$ cat config.mk
export PLATFORM = ihp-sg13g2
export DESIGN_NAME = my_pulse_replayer
export DESIGN_NICKNAME = d
export VERILOG_FILES = /design/src/rtl/my_pulse_replayer_pkg.sv /design/src/rtl/my_pulse_replayer_sat_updown_counter.sv /design/src/rtl/my_pulse_replayer.sv
export SDC_FILE = /design/constraint.sdc
export NUM_CORES = 1
export LEC_CHECK = 0
export BUFFER_PORTS_ARGS = -buffer_cell sg13g2_buf_4
export CAP_MARGIN = 40
export CELL_PAD_IN_SITES_DETAIL_PLACEMENT = 0
export CELL_PAD_IN_SITES_GLOBAL_PLACEMENT = 1
export CORE_AREA = 17 17 80 83
export CTS_CLUSTER_SIZE = 8
export DETAILED_ROUTE_END_ITERATION = 7
export DIE_AREA = 0 0 97 100
export PLACE_DENSITY_LB_ADDON = 0.3
export SETUP_SLACK_MARGIN = 0.3
export SYNTH_ARGS = -nofsm -noshare
export SYNTH_HDL_FRONTEND = slang
export SYNTH_SLANG_ARGS = --single-unit
export TNS_END_PERCENT = 5
$ cat constraint.sdc
create_clock -name rp_clock -period 0.9 [get_ports rp_clock]
set_clock_uncertainty 0.05 [all_clocks]
set_input_delay 0.18 -clock rp_clock [delete_from_list [all_inputs] [get_ports rp_clock]]
set_output_delay 0.18 -clock rp_clock [all_outputs]
set_load 0.01 [all_outputs]
$ cat src/rtl/my_pulse_replayer_pkg.sv
// rp_defs: shared state encodings and sizing helper for the pulse replayer
package rp_defs;
  typedef enum logic [1:0] {
    RP_IDLE = 2'd0,
    RP_ON   = 2'd1,
    RP_GAP  = 2'd2
  } rp_state_t;
  function automatic int rp_clog2(input int v);
    int r;
    r = 0;
    for (int i = 0; i < 31; i++) if ((1 << i) < v) r = i + 1;
    return r;
  endfunction
endpackage

$ cat src/rtl/my_pulse_replayer_sat_updown_counter.sv
// my_sat_updown_counter: saturating up/down backlog counter with sticky overflow
module my_sat_updown_counter import rp_defs::*; #(
  parameter int W = 2
) (
  input  logic         clk,
  input  logic         rst,
  input  logic         inc,
  input  logic         dec,
  output logic [W-1:0] count,
  output logic         overflow
);
  logic full, empty;
  assign full  = &count;
  assign empty = ~|count;
  // simultaneous inc/dec cancel; an inc that would wrap is dropped and flagged
  always_ff @(posedge clk) begin
    if (rst) begin
      count    <= '0;
      overflow <= 1'b0;
    end else begin
      count    <= (inc & ~dec & ~full) ? count + 1'b1 : (dec & ~inc & ~empty) ? count - 1'b1 : count;
      overflow <= overflow | (inc & ~dec & full);
    end
  end
endmodule

$ cat src/rtl/my_pulse_replayer.sv
// my_pulse_replayer: stretches event pulses into fixed blinks, replaying backlog in order
module my_pulse_replayer import rp_defs::*; #(
  parameter int ON_CYCLES  = 4,
  parameter int GAP_CYCLES = 2,
  parameter int PEND_WIDTH = 2
) (
  input  logic                  rp_clock,
  input  logic                  rp_reset,
  input  logic                  pulse_in,
  output logic                  rp_output,
  output logic                  rp_busy,
  output logic [PEND_WIDTH-1:0] rp_pending,
  output logic                  rp_overflow
);
  localparam int MX = ON_CYCLES > GAP_CYCLES ? ON_CYCLES : GAP_CYCLES;
  localparam int CW = rp_clog2(MX) < 1 ? 1 : rp_clog2(MX);
  localparam logic [CW-1:0] ON_LOAD  = CW'(ON_CYCLES - 1);
  localparam logic [CW-1:0] GAP_LOAD = CW'(GAP_CYCLES - 1);
  rp_state_t state, state_n;
  logic [CW-1:0] cnt, cnt_n;
  logic cnt_z, pend_nz, gap_end, restart, inc, dec;
  assign cnt_z   = cnt == '0;
  assign pend_nz = |rp_pending;
  assign gap_end = state == RP_GAP && cnt_z;
  assign restart = pend_nz | pulse_in;
  assign dec     = gap_end & pend_nz;
  assign inc     = pulse_in & (state != RP_IDLE) & ~(gap_end & ~pend_nz);
  assign rp_output = state == RP_ON;
  assign rp_busy   = state != RP_IDLE;
  // state and down-counter register
  always_ff @(posedge rp_clock) begin
    if (rp_reset) begin
      state <= RP_IDLE;
      cnt   <= '0;
    end else begin
      state <= state_n;
      cnt   <= cnt_n;
    end
  end
  // blink sequencing: IDLE -> ON -> GAP -> (ON again while work remains | IDLE)
  always_comb begin
    state_n = state;
    cnt_n   = cnt;
    case (state)
      RP_IDLE: begin
        state_n = pulse_in ? RP_ON : RP_IDLE;
        cnt_n   = pulse_in ? ON_LOAD : cnt;
      end
      RP_ON: begin
        state_n = cnt_z ? RP_GAP : RP_ON;
        cnt_n   = cnt_z ? GAP_LOAD : cnt - 1'b1;
      end
      RP_GAP: begin
        state_n = !cnt_z ? RP_GAP : restart ? RP_ON : RP_IDLE;
        cnt_n   = !cnt_z ? cnt - 1'b1 : restart ? ON_LOAD : '0;
      end
      default: begin
        state_n = RP_IDLE;
        cnt_n   = '0;
      end
    endcase
  end
  my_sat_updown_counter #(.W(PEND_WIDTH)) u_pend (
    .clk      (rp_clock),
    .rst      (rp_reset),
    .inc      (inc),
    .dec      (dec),
    .count    (rp_pending),
    .overflow (rp_overflow)
  );
endmodule

Word-level counts from Yosys, hierarchy flattened
Index checks and enable logic that the tools add are counted.
{"block": "totals", "reg_bits": 7, "inputBits": 3, "output_inout_bits": 5, "elab_cells": 45}
{"block": "classes", "add_sub_neg": 3, "eq_ne": 3, "muxes": 12, "n_bitwise": 16, "reduce_logical": 7}
{"op": "2-bit 2-to-1 mux", "count": 8}
{"op": "2-bit one-hot mux with 3 select lines", "count": 2}
{"op": "1-bit AND", "count": 9}
{"op": "1-bit inverter", "count": 5}
{"op": "2-bit zero test", "count": 2}
{"op": "2-bit nonzero test", "count": 2}
{"op": "2-bit by 1-bit subtractor with 2-bit output (second input constant)", "count": 2}
{"op": "2-bit by 1-bit adder with 2-bit output (second input constant)", "count": 1}
{"op": "2-bit by 1-bit == test with 1-bit output (second input constant)", "count": 1}
{"op": "2-bit == test (second input constant)", "count": 1}
{"op": "1-bit 2-to-1 mux", "count": 2}
{"op": "2-bit != test (second input constant)", "count": 1}
{"op": "1-bit bitwise OR", "count": 2}
{"op": "2-bit AND reduction", "count": 1}
{"op": "2-bit OR reduction", "count": 1}
{"op": "1-bit logical AND", "count": 1}

Longest topological paths before layout
Gate-level depths: netlist of the first run.
{"block": "depth", "depth_word": 10, "depth_mapped": 5}

Cells and area by module
Synthesis of the first run repeated with hierarchy kept, for this count alone.
{"block": "unflattened", "hier_cells": 54, "hier_area_um2": 816.5}
{"module": "my_pulse_replayer", "n_inst": 1, "cells_per_inst": 37, "area_each_um2": 538.9, "seq_area_each_um2": 196.0}
{"module": "my_sat_updown_counter", "n_inst": 1, "cells_per_inst": 17, "area_each_um2": 277.6, "seq_area_each_um2": 147.0}

Worst setup path before layout of the first run
OpenSTA, ideal clock, no wires.
{"block": "synth_path", "path_kind": "reg-to-reg", "from": "register state[1]", "to": "register u_pend.count[0]", "arrival_time_ps": 639, "required_ps": 713, "slack_ps": 75, "path_stages_with_launch": 5, "cell_sequence": "dfrbpq_1 > nor2b_1 > nand3b_1 > o21ai_1 > a221oi_1"}
{"block": "synth_via", "elab_chain_cells": 9, "elab_cells_between_ends": 16, "classes_between": "1 x eq/ne; 1 x mux; 11 x bitwise; 3 x reduce/logical"}
{"element": "from (decl)", "line_no": "my_pulse_replayer.sv:19", "text": "rp_state_t state, state_n;"}
{"element": "from (signal assigned)", "line_no": "my_pulse_replayer.sv:36", "text": "state <= state_n;"}
{"element": "2-bit == test", "line_no": "my_pulse_replayer.sv:24", "text": "assign gap_end = state == RP_GAP && cnt_z;"}
{"element": "1-bit logical AND", "line_no": "my_pulse_replayer.sv:24"}
{"element": "1-bit AND", "line_no": "my_pulse_replayer.sv:27", "text": "assign inc = pulse_in & (state != RP_IDLE) & ~(gap_end & ~pend_nz);"}
{"element": "1-bit inverter", "line_no": "my_pulse_replayer.sv:27"}
{"element": "1-bit AND", "line_no": "my_pulse_replayer.sv:27"}
{"element": "1-bit inverter", "line_no": "my_pulse_replayer_sat_updown_counter.sv:21", "text": "count <= (inc & ~dec & ~full) ? count + 1'b1 : (dec & ~inc & ~empty) ? count - 1'b1 : count;"}
{"element": "1-bit AND (2 in series)", "line_no": "my_pulse_replayer_sat_updown_counter.sv:21"}
{"element": "2-bit nonzero test (no source line)"}
{"element": "to (signal assigned)", "line_no": "my_pulse_replayer_sat_updown_counter.sv:21"}
{"element": "to (decl)", "line_no": "my_pulse_replayer_sat_updown_counter.sv:9", "text": "output logic [W-1:0] count,"}
Several ways; a longest one is shown, not always the timed one.
A chain may end at the register's enable or synchronous reset.

Final worst setup path of the first run
{"block": "layout_path", "from": "register state[0]", "to": "output port rp_busy"}
{"block": "layout_via", "elab_chain_cells": 1}
{"element": "2-bit nonzero test", "line_no": "my_pulse_replayer.sv:29", "text": "assign rp_busy = state != RP_IDLE;"}
{"element": "to (decl)", "line_no": "my_pulse_replayer.sv:11", "text": "output logic rp_busy,"}
Every way passes these cells.

==> impl_metrics.py, run 1 <==
metrics = {
    "outcome": {
        "status": "complete, no violations",
    },
    "die": {
        "die_height_um": 100,
        "die-area_um2": 9700,
        "core_area_um2": 3770,
        "row_count": 16,
        "io_pins": 8,
        "start_util": 0.192,
        "n_tap_cell": 0,
        "die_w_um": 97,
    },
    "setup_path": {
        "critPathArrivalTime_ns": 0.63,
        "reg2reg_slack_ns": 0.05,
        "cpMaxStageDelayCell": "dfrbpq_2",
        "crit_type": "reg2out",
        "r2r_cells": 5,
        "critPathCaptureType": "output port",
        "required_ns": 0.67,
        "path_max_fanout": 5,
        "critical_path.startpoint_type": "flip-flop",
        "worstPathCellList": "buf_1 > or2_1 > buf_8",
        "cp_slowest_stage_delay_ns": 0.21,
    },
    "sta": {
        "fanout_violations": 0,
        "hold_viol": 0,
        "setup_viol": 0,
        "relSlewSlack": 0.932,
        "fmax_mhz": 1160,
        "min_period_ns": 0.861,
        "slew_violations": 0,
        "finalCritPeriodShare": 0.957,
        "fin_setup_tns_ns": 0,
        "tightestPinTransition_ns": 0.172,
        "rsz0062_at_grt": "true",
    },
    "final_layout": {
        "nets": 82,
        "antenna_cells": 0,
        "final_util": 0.291,
        "area_delta_synth_final_pct": 51.6,
        "final_cell_area_um2": 1100,
        "drive_gt1_frac": 0.423,
    },
    "route": {
        "firstDrtPassIters": 4,
        "routed_wl_um": 1460,
        "drtIter0Drc": 26,
        "wl_per_cell_um": 18.7,
        "vias_per_cell": 5.06,
        "drtAntennaViolNets": 0,
        "drc": 0,
        "route.vias.total": 395,
    },
    "yosys": {
        "syn_area_per_cell_um2": 15.1,
        "ys_ff_latch": 7,
        "synth-seq-area-share": 0.474,
        "yosysWarnings": 1,
        "synth_area_um2": 724,
        "synth.distinct_cells": 18,
        "netlist_instances": 48,
    },
    "power_and_ir_drop": {
        "comb_power_share": 0.207,
        "power.switching_uw": 163,
        "pwr-share-seq": 0.598,
        "swShare": 0.212,
        "power_uw": 769,
        "p_int_uw": 606,
        "pwr_density_cell_nw_per_um2": 701,
        "irDropWorstVdd_uv": 5060,
        "pwr-share-clk": 0.195,
        "leakage_nw": 170,
    },
    "cts": {
        "cts-root-buf": "buf_2",
        "clkSinkCount": 7,
        "cts_buffers": 3,
        "cts.path.max_buffers": 2,
        "postCtsHoldBufs": 0,
        "clock_latency_ns": 0.16,
        "cts.clk_slew.worst_paths_ns": 0.05,
        "tritoncts": "done",
        "h-tree-depth": 1,
    },
    "placement": {
        "gp_congestion": 0.436,
        "io_buffers": 7,
        "dpl_cell_area_um2": 893,
    },
    "run": {
        "maxCapViolations": 0,
    },
    "grt": {
        "grt_max_degree": 8,
        "grt_remaining_overflow": 0,
        "grt_pass1_wl_um": 2460,
        "grtUsageTotal": 0.0252,
        "antenna_found_initial": 0,
        "grt_pass1_vias": 416,
    },
    "worst_hold_path": {
        "hp-class": "in2reg",
        "min_path_cells": 2,
    },
}
==> final cells by class <==
cell class	count	area (um2)
inverters	4	21.8
tie cells	7	50.8
fillers	274	2680
clock buffers	3	27.2
flip-flops and latches	7	354
multi-input cells	35	372
clock inverters	1	5.44
repair buffers	21	267
==> worst paths after layout <==
check / startpoint / to
setup / recovery: state[0]$_SDFF_PP0_ / rp_busy
hold / removal: rp_reset / state[1]$_SDFF_PP0_
setup reg to reg: state[0]$_SDFF_PP0_ / u_pend.overflow$_SDFF_PP0_
hold reg to reg: u_pend.overflow$_SDFF_PP0_ / u_pend.overflow$_SDFF_PP0_
==> cell families after synthesis <==
group,count (synthesis),synth area share
compound gates,19,0.263
buf+inv,5,0.0501
flops,7,0.474
other cells,1,0.0100
simple gates,16,0.203
==> cells in the final DEF, fill, tap and decap left out <==
cell,synthesis,layout
a21o_1,2,2
a21oi_1,10,8
a21oi_2,1,3
a221oi_1,1,1
and2_1,3,3
buf_1,0,7
buf_2,0,9
buf_4,1,3
buf_8,0,5
dfrbpq_1,7,1
dfrbpq_2,0,6
inv_1,4,5
nand2_1,4,3
nand2_2,0,1
nand3_1,1,1
nand3b_1,1,1
nor2_2,0,1
nor2b_2,0,2
nor3_2,1,2
o21ai_1,5,5
or2_1,2,1
or2_2,0,1
tiehi,1,7
==> routing by layer <==
layer	GRT usage	vias to the layer above	wire length (um)
Metal1	-	223	-
Metal2	0.0778	170	945
Metal3	0.0304	2	500
Metal4	0	0	14
Metal5	0	-	0
==> power groups by stage <==
stage / clock network [mW] / registers, mW / logic, mW
after floorplan: 0 / 0.465 / 0.0634
after global placement: 0 / 0.465 / 0.106
after detailed placement: 0 / 0.465 / 0.104
after CTS: 0.158 / 0.458 / 0.125
after global routing: 0.167 / 0.461 / 0.177
final: 0.150 / 0.460 / 0.159
==> flip-flops by register name (all words and copies together), names as in the netlist <==
name / count
state: 2
cnt: 2
u_pend.overflow: 1
u_pend.count: 2
==> critical path: cells and delay by family, from the launching register on <==
| kind | cells | cell delay [ns] |
|---|---|---|
| buffers and inverters | 2 | 0.15 |
| DFF | 1 | 0.21 |
| and+or+nand+nor | 1 | 0.12 |
==> synth_stat cells, drive strengths merged <==
master / number / share of area
a21o: 2 / 0.035
a21oi: 11 / 0.15
a221oi: 1 / 0.020
and2: 3 / 0.038
buf: 1 / 0.020
dfrbpq: 7 / 0.47
inv: 4 / 0.030
nand2: 4 / 0.040
nand3: 1 / 0.013
nand3b: 1 / 0.018
nor2: 1 / 0.010
nor2b: 2 / 0.025
nor3: 2 / 0.035
o21ai: 5 / 0.063
or2: 2 / 0.025
tiehi: 1 / 0.010
==> through the flow <==
stage / instances / hold slack [ns] / setup WS, ns
after floorplan: 54 / 0.183 / 0.103
after detailed placement: 64 / 0.236 / 0.0316
after global placement: 64 / 0.232 / 0.0273
final: 78 / 0.121 / 0.0391
after CTS: 76 / 0.120 / 0.0551
after global routing: 78 / 0.117 / -0.0244
==> what timing repair did <==
item	4_1_cts	5_1_grt
setup buffers	8	2
endpoints found under the setup margin	12	12
resized for setup	6	16
pin swaps	6	8
No activity file was read; power rests on OpenSTA's default activity.
==> run 2, diff against run 1 <==
--- a/config.mk
+++ b/config.mk
@@ -7,8 +7,6 @@
 export LEC_CHECK = 0
 export BUFFER_PORTS_ARGS = -buffer_cell sg13g2_buf_4
 export CAP_MARGIN = 40
-export CELL_PAD_IN_SITES_DETAIL_PLACEMENT = 0
-export CELL_PAD_IN_SITES_GLOBAL_PLACEMENT = 1
 export CORE_AREA = 17 17 80 83
 export CTS_CLUSTER_SIZE = 8
 export DETAILED_ROUTE_END_ITERATION = 7
==> run 2 against run 1 <==
Compared with the run above: combinational power down 13%; routed wire length up 2.7%; via count up 5.6%; hold slack better by 0.0057 ns; clock power down 5%; cell count up 3.8%.
==> impl_metrics.py, run 2 (same netlist as run 1, synthesis figures left out) <==
metrics = {
    "setup_path": {
        "cp_slowest_stage_delay_ns": 0.19,
        "worstPathCellList": "buf_1 > buf_1 > buf_4",
        "critPathCaptureType": "output port",
        "crit_type": "reg2out",
        "critical_path.startpoint_type": "flip-flop",
        "critPathArrivalTime_ns": 0.61,
        "cpMaxStageDelayCell": "dfrbpq_2",
        "required_ns": 0.67,
        "path_max_fanout": 3,
        "cp_common_cell": "buf_1",
        "worst-path-buf-inv": 3,
        "path_delay_family": "buffers and inverters",
    },
    "sta": {
        "fanout_violations": 0,
        "fin_setup_tns_ns": 0,
        "min_period_ns": 0.842,
        "setup_viol": 0,
        "fmax_mhz": 1190,
        "hold_viol": 0,
        "relSlewSlack": 0.930,
        "slew_violations": 0,
        "tightestPinTransition_ns": 0.176,
        "rsz0062_at_grt": "true",
        "finalCritPeriodShare": 0.935,
    },
    "final_layout": {
        "antenna_cells": 0,
        "nFillCells": 279,
        "finalNonFillerCells": 81,
        "drive_gt1_frac": 0.333,
        "reg.largest.list": "cnt (2), state (2), u_pend.count (2)",
        "nets": 85,
        "regArea_um2": 352,
        "area_delta_synth_final_pct": 45.4,
        "final_common_cell": "buf_1",
        "multi_input_area_um2": 365,
        "final_cell_mix": "14 x buf_1, 9 x a21oi_1, 7 x tiehi, 7 x buf_4, 6 x buf_2",
    },
    "cts": {
        "clkSinkCount": 7,
        "cts_buffers": 3,
        "cts-root-buf": "buf_2",
        "postCtsHoldBufs": 0,
        "cts.path.max_buffers": 2,
        "tritoncts": "done",
        "cts.clk_slew.worst_paths_ns": 0.05,
        "clock_latency_ns": 0.15,
        "h-tree-depth": 1,
    },
    "route": {
        "drtAntennaViolNets": 0,
        "route.metal4.wl_um": 61,
        "wl_per_cell_um": 18.5,
        "routed_wl_um": 1500,
        "vias_per_cell": 5.15,
        "route.vias.total": 417,
        "drc": 0,
        "firstDrtPassIters": 3,
        "metal2_length_um": 907,
        "drtIter0Drc": 74,
        "route.metal3.wl_um": 531,
    },
    "placement": {
        "dp_hpwl_um": 976,
        "dp.cells": 63,
        "io_buffers": 7,
        "gp_congestion": 0.436,
    },
    "power_and_ir_drop": {
        "leakage_nw": 172,
        "irDropWorstVdd_uv": 3560,
        "pwr_density_cell_nw_per_um2": 705,
    },
    "die": {
        "start_util": 0.192,
        "n_tap_cell": 0,
        "row_count": 16,
        "core_area_um2": 3770,
        "die_w_um": 97,
        "die_height_um": 100,
        "io_pins": 8,
        "die-area_um2": 9700,
    },
    "outcome": {
        "status": "complete, no violations",
    },
    "grt": {
        "grt_pass1_wl_um": 2270,
        "grtUsageTotal": 0.0222,
        "grt_max_degree": 9,
        "grt_pass1_vias": 399,
        "antenna_found_initial": 0,
        "grt_remaining_overflow": 0,
    },
    "worst_hold_path": {
        "hp-class": "in2reg",
    },
    "run": {
        "maxCapViolations": 0,
    },
}
[run 2: cell types whose count changed in the layout (fill, tap and decap cells not counted)]
| cell | change |
|---|---|
| dfrbpq_2 | -1 |
| buf_1 | +7 |
| buf_4 | +4 |
| buf_2 | -3 |
| buf_8 | -5 |
| a21oi_2 | -1 |
| a21oi_1 | +1 |
| nand2_1 | +1 |
| and2_2 | +1 |
| dfrbpq_1 | +1 |
| and2_1 | -1 |
| nand2_2 | -1 |
[run 2: cell type report]
cell class | instances | area share
sequential | 7 | 0.334
multi-input combinational | 35 | 0.347
tie | 7 | 0.0483
inverter | 4 | 0.0207
timing repair buffer | 24 | 0.219
clock inverter | 1 | 0.00517
clock buffer | 3 | 0.0259
[run 2: repair_timing]
item | 4_1_cts | 5_1_grt
hold endpoints to repair | 0 | 0
resized for setup | 5 | 6
setup buffers | 8 | 6
setup endpoints to repair | 12 | 12
pin swaps | 8 | 8
cloned | 0 | 0
[run 2: path summary, 6_finish.rpt]
path                            slack [ns]                            to                    startpoint  depth (start not counted)
worst max register to register        0.08  u_pend.count[0]$_SDFFE_PP0P_           state[0]$_SDFF_PP0_                          5
worst min register to register        0.26    u_pend.overflow$_SDFF_PP0_    u_pend.overflow$_SDFF_PP0_                          2
worst max-delay path                  0.06                 rp_pending[1]  u_pend.count[1]$_SDFFE_PP0P_                          3
worst min-delay path                  0.13  u_pend.count[1]$_SDFFE_PP0P_                      rp_reset                          2
[run 2: stage by stage]
step | hold WS [ns] | area (um2) | total power, mW | utilization | setup WS, ns
final | 0.127 | 1050 | 0.741 | 0.279 | 0.0583
after global routing | 0.127 | 1050 | 0.778 | 0.279 | 0.00605
after CTS | 0.125 | 991 | 0.730 | 0.263 | 0.0662
after detailed placement | 0.240 | 885 | 0.565 | 0.235 | 0.0299
after global placement | 0.231 | 885 | 0.566 | 0.235 | 0.0226
after floorplan | 0.183 | 777 | 0.529 | - | 0.103
[run 2: per-layer routing]
layer   vias to the layer above  share of wire  GRT usage
Metal5                        -              0          0
Metal4                        0          0.041    0.00213
Metal3                       14           0.35     0.0270
Metal2                      173           0.60     0.0661
Metal1                      230              -          -
[run 2: power breakdown]
group	switching (mW)	total, mW	internal [mW]
logic	0.0712	0.139	0.0676
registers	0.0101	0.460	0.450
clock network	0.0736	0.143	0.0692
total	0.155	0.741	0.586
==> run 3, diff against run 2 <==
--- a/config.mk
+++ b/config.mk
@@ -8,9 +8,11 @@
 export BUFFER_PORTS_ARGS = -buffer_cell sg13g2_buf_4
 export CAP_MARGIN = 40
 export CORE_AREA = 17 17 80 83
+export CTS_BUF_LIST = sg13g2_buf_4 sg13g2_buf_8
 export CTS_CLUSTER_SIZE = 8
 export DETAILED_ROUTE_END_ITERATION = 7
 export DIE_AREA = 0 0 97 100
+export MAX_ROUTING_LAYER = Metal4
 export PLACE_DENSITY_LB_ADDON = 0.3
 export SETUP_SLACK_MARGIN = 0.3
 export SYNTH_ARGS = -nofsm -noshare
==> run 3 against run 2 <==
Compared with the run above: clock-buffer cell count unchanged; clock power up 41%; non-clock buffer count down 1; first-iteration DRC count down 41%; critical endpoint unchanged; hold slack worse by 0.0060 ns; worst setup slack worse by 0.0047 ns.
==> impl_metrics.py, run 3 (same netlist as run 1, synthesis figures left out) <==
metrics = {
    "placement": {
        "dp_hpwl_um": 976,
        "io_buffers": 7,
        "gp_congestion": 0.533,
    },
    "route": {
        "routed_wl_um": 1360,
        "drc": 0,
        "firstDrtPassIters": 4,
        "drtIter0Drc": 44,
        "vias_per_cell": 4.94,
        "route.vias.total": 395,
        "route.metal4.wl_um": 14,
        "drtAntennaViolNets": 0,
        "wl_per_cell_um": 17.0,
        "metal2_length_um": 828,
        "route.metal3.wl_um": 517,
        "top_layer": "Metal4",
    },
    "outcome": {
        "status": "complete, no violations",
    },
    "grt": {
        "grt_pass1_vias": 399,
        "grt_remaining_overflow": 0,
        "grtUsageTotal": 0.0288,
        "grt_max_degree": 9,
        "antenna_found_initial": 0,
        "grt_pass1_wl_um": 2170,
    },
    "setup_path": {
        "cp_slowest_stage_delay_ns": 0.19,
        "required_ns": 0.67,
        "cp_common_cell": "buf_1",
        "worstPathCellList": "buf_1 > buf_1 > buf_4",
        "critPathCaptureType": "output port",
        "path_delay_family": "buffers and inverters",
        "crit_type": "reg2out",
        "path_max_fanout": 3,
        "worst-path-buf-inv": 3,
        "cpMaxStageDelayCell": "dfrbpq_2",
        "critical_path.startpoint_type": "flip-flop",
        "critPathArrivalTime_ns": 0.62,
    },
    "die": {
        "die_w_um": 97,
        "start_util": 0.192,
        "row_count": 16,
        "io_pins": 8,
        "core_area_um2": 3770,
        "n_tap_cell": 0,
        "die-area_um2": 9700,
        "die_height_um": 100,
    },
    "sta": {
        "setup_viol": 0,
        "fin_hold_ws_ns": 0.121,
        "finalCritPeriodShare": 0.941,
        "hold_viol": 0,
        "min_period_ns": 0.846,
        "relSlewSlack": 0.925,
        "rsz0062_at_grt": "true",
        "fanout_violations": 0,
        "slew_violations": 0,
        "fin_setup_tns_ns": 0,
        "fmax_mhz": 1180,
        "tightestPinTransition_ns": 0.188,
    },
    "final_layout": {
        "antenna_cells": 0,
        "final_util": 0.280,
        "nets": 84,
        "area_delta_synth_final_pct": 45.9,
        "final_cell_mix": "14 x buf_1, 10 x buf_4, 9 x a21oi_1, 7 x tiehi",
        "reg.largest.list": "cnt (2), state (2), u_pend.count (2)",
        "nFillCells": 274,
        "final_common_cell": "buf_1",
        "drive_gt1_frac": 0.300,
    },
    "cts": {
        "cts.path.max_buffers": 2,
        "clock_latency_ns": 0.16,
        "cts-root-buf": "buf_4",
        "tritoncts": "done",
        "cts_buffers": 3,
        "postCtsHoldBufs": 0,
        "cts.clk_slew.worst_paths_ns": 0.04,
        "clkSinkCount": 7,
        "h-tree-depth": 1,
    },
    "power_and_ir_drop": {
        "irDropWorstVdd_uv": 2510,
        "pwr_density_cell_nw_per_um2": 753,
        "leakage_nw": 173,
    },
    "run": {
        "maxCapViolations": 0,
    },
    "worst_hold_path": {
        "hp-class": "in2reg",
    },
}
-- run 3: changes by cell type in the layout (fill, tap and decap cells not counted), sizes merged --
cell | before | now
buf | 27 | 26
-- run 3: path summary, 6_finish.rpt --
check / startpoint / end / slack (ns) / cells past startpoint
worst max-delay path: u_pend.count[1]$_SDFFE_PP0P_ / rp_pending[1] / 0.05 / 3
worst min-delay path: rp_reset / state[1]$_SDFF_PP0_ / 0.12 / 2
worst max register to register: state[0]$_SDFF_PP0_ / cnt[0]$_SDFFE_PP0P_ / 0.08 / 5
worst min register to register: u_pend.overflow$_SDFF_PP0_ / u_pend.overflow$_SDFF_PP0_ / 0.25 / 2
-- run 3: final cells by class --
class	count	area, um2	share of cell area
multi-input combinational	35	363	0.344
clock inverter	1	5.44	0.00515
clock buffer	3	43.5	0.0412
inverter	4	21.8	0.0206
sequential	7	350	0.332
timing repair buffer	23	221	0.210
tie	7	50.8	0.0481
-- run 3: metal layers --
metal / global-route usage / vias up
Metal1: - / 228
Metal5: - / -
Metal3: 0.0270 / 4
Metal2: 0.0597 / 163
Metal4: 0.000533 / 0
-- run 3: repair_timing --
item	in CTS	in global routing
endpoints found under the setup margin	12	12
pin swaps	7	6
setup buffers	7	6
gates resized for setup	5	3
-- run 3: where the power goes --
| group | internal (mW) | total [mW] | switching [mW] |
|---|---|---|---|
| clock network | 0.125 | 0.202 | 0.0769 |
| registers | 0.450 | 0.460 | 0.00979 |
| logic | 0.0650 | 0.133 | 0.0675 |
| total | 0.640 | 0.795 | 0.154 |
-- run 3: through the flow --
step,std cells,worst slack [ns],power [mW],cell area [um2]
after floorplan,54,0.103,0.529,777
after global placement,63,0.0226,0.566,885
after detailed placement,63,0.0299,0.565,885
after CTS,74,0.0666,0.788,1000
after global routing,80,0.00695,0.835,1060
final,80,0.0535,0.795,1060
-- run 3: worst reg2reg max path, stage by stage, from the launching register on --
cell and delay (ns):
dfrbpq_2 0.20, nor2b_2 0.09, buf_2 0.08, a21o_1 0.10, a21oi_1 0.08, a21oi_1 0.07
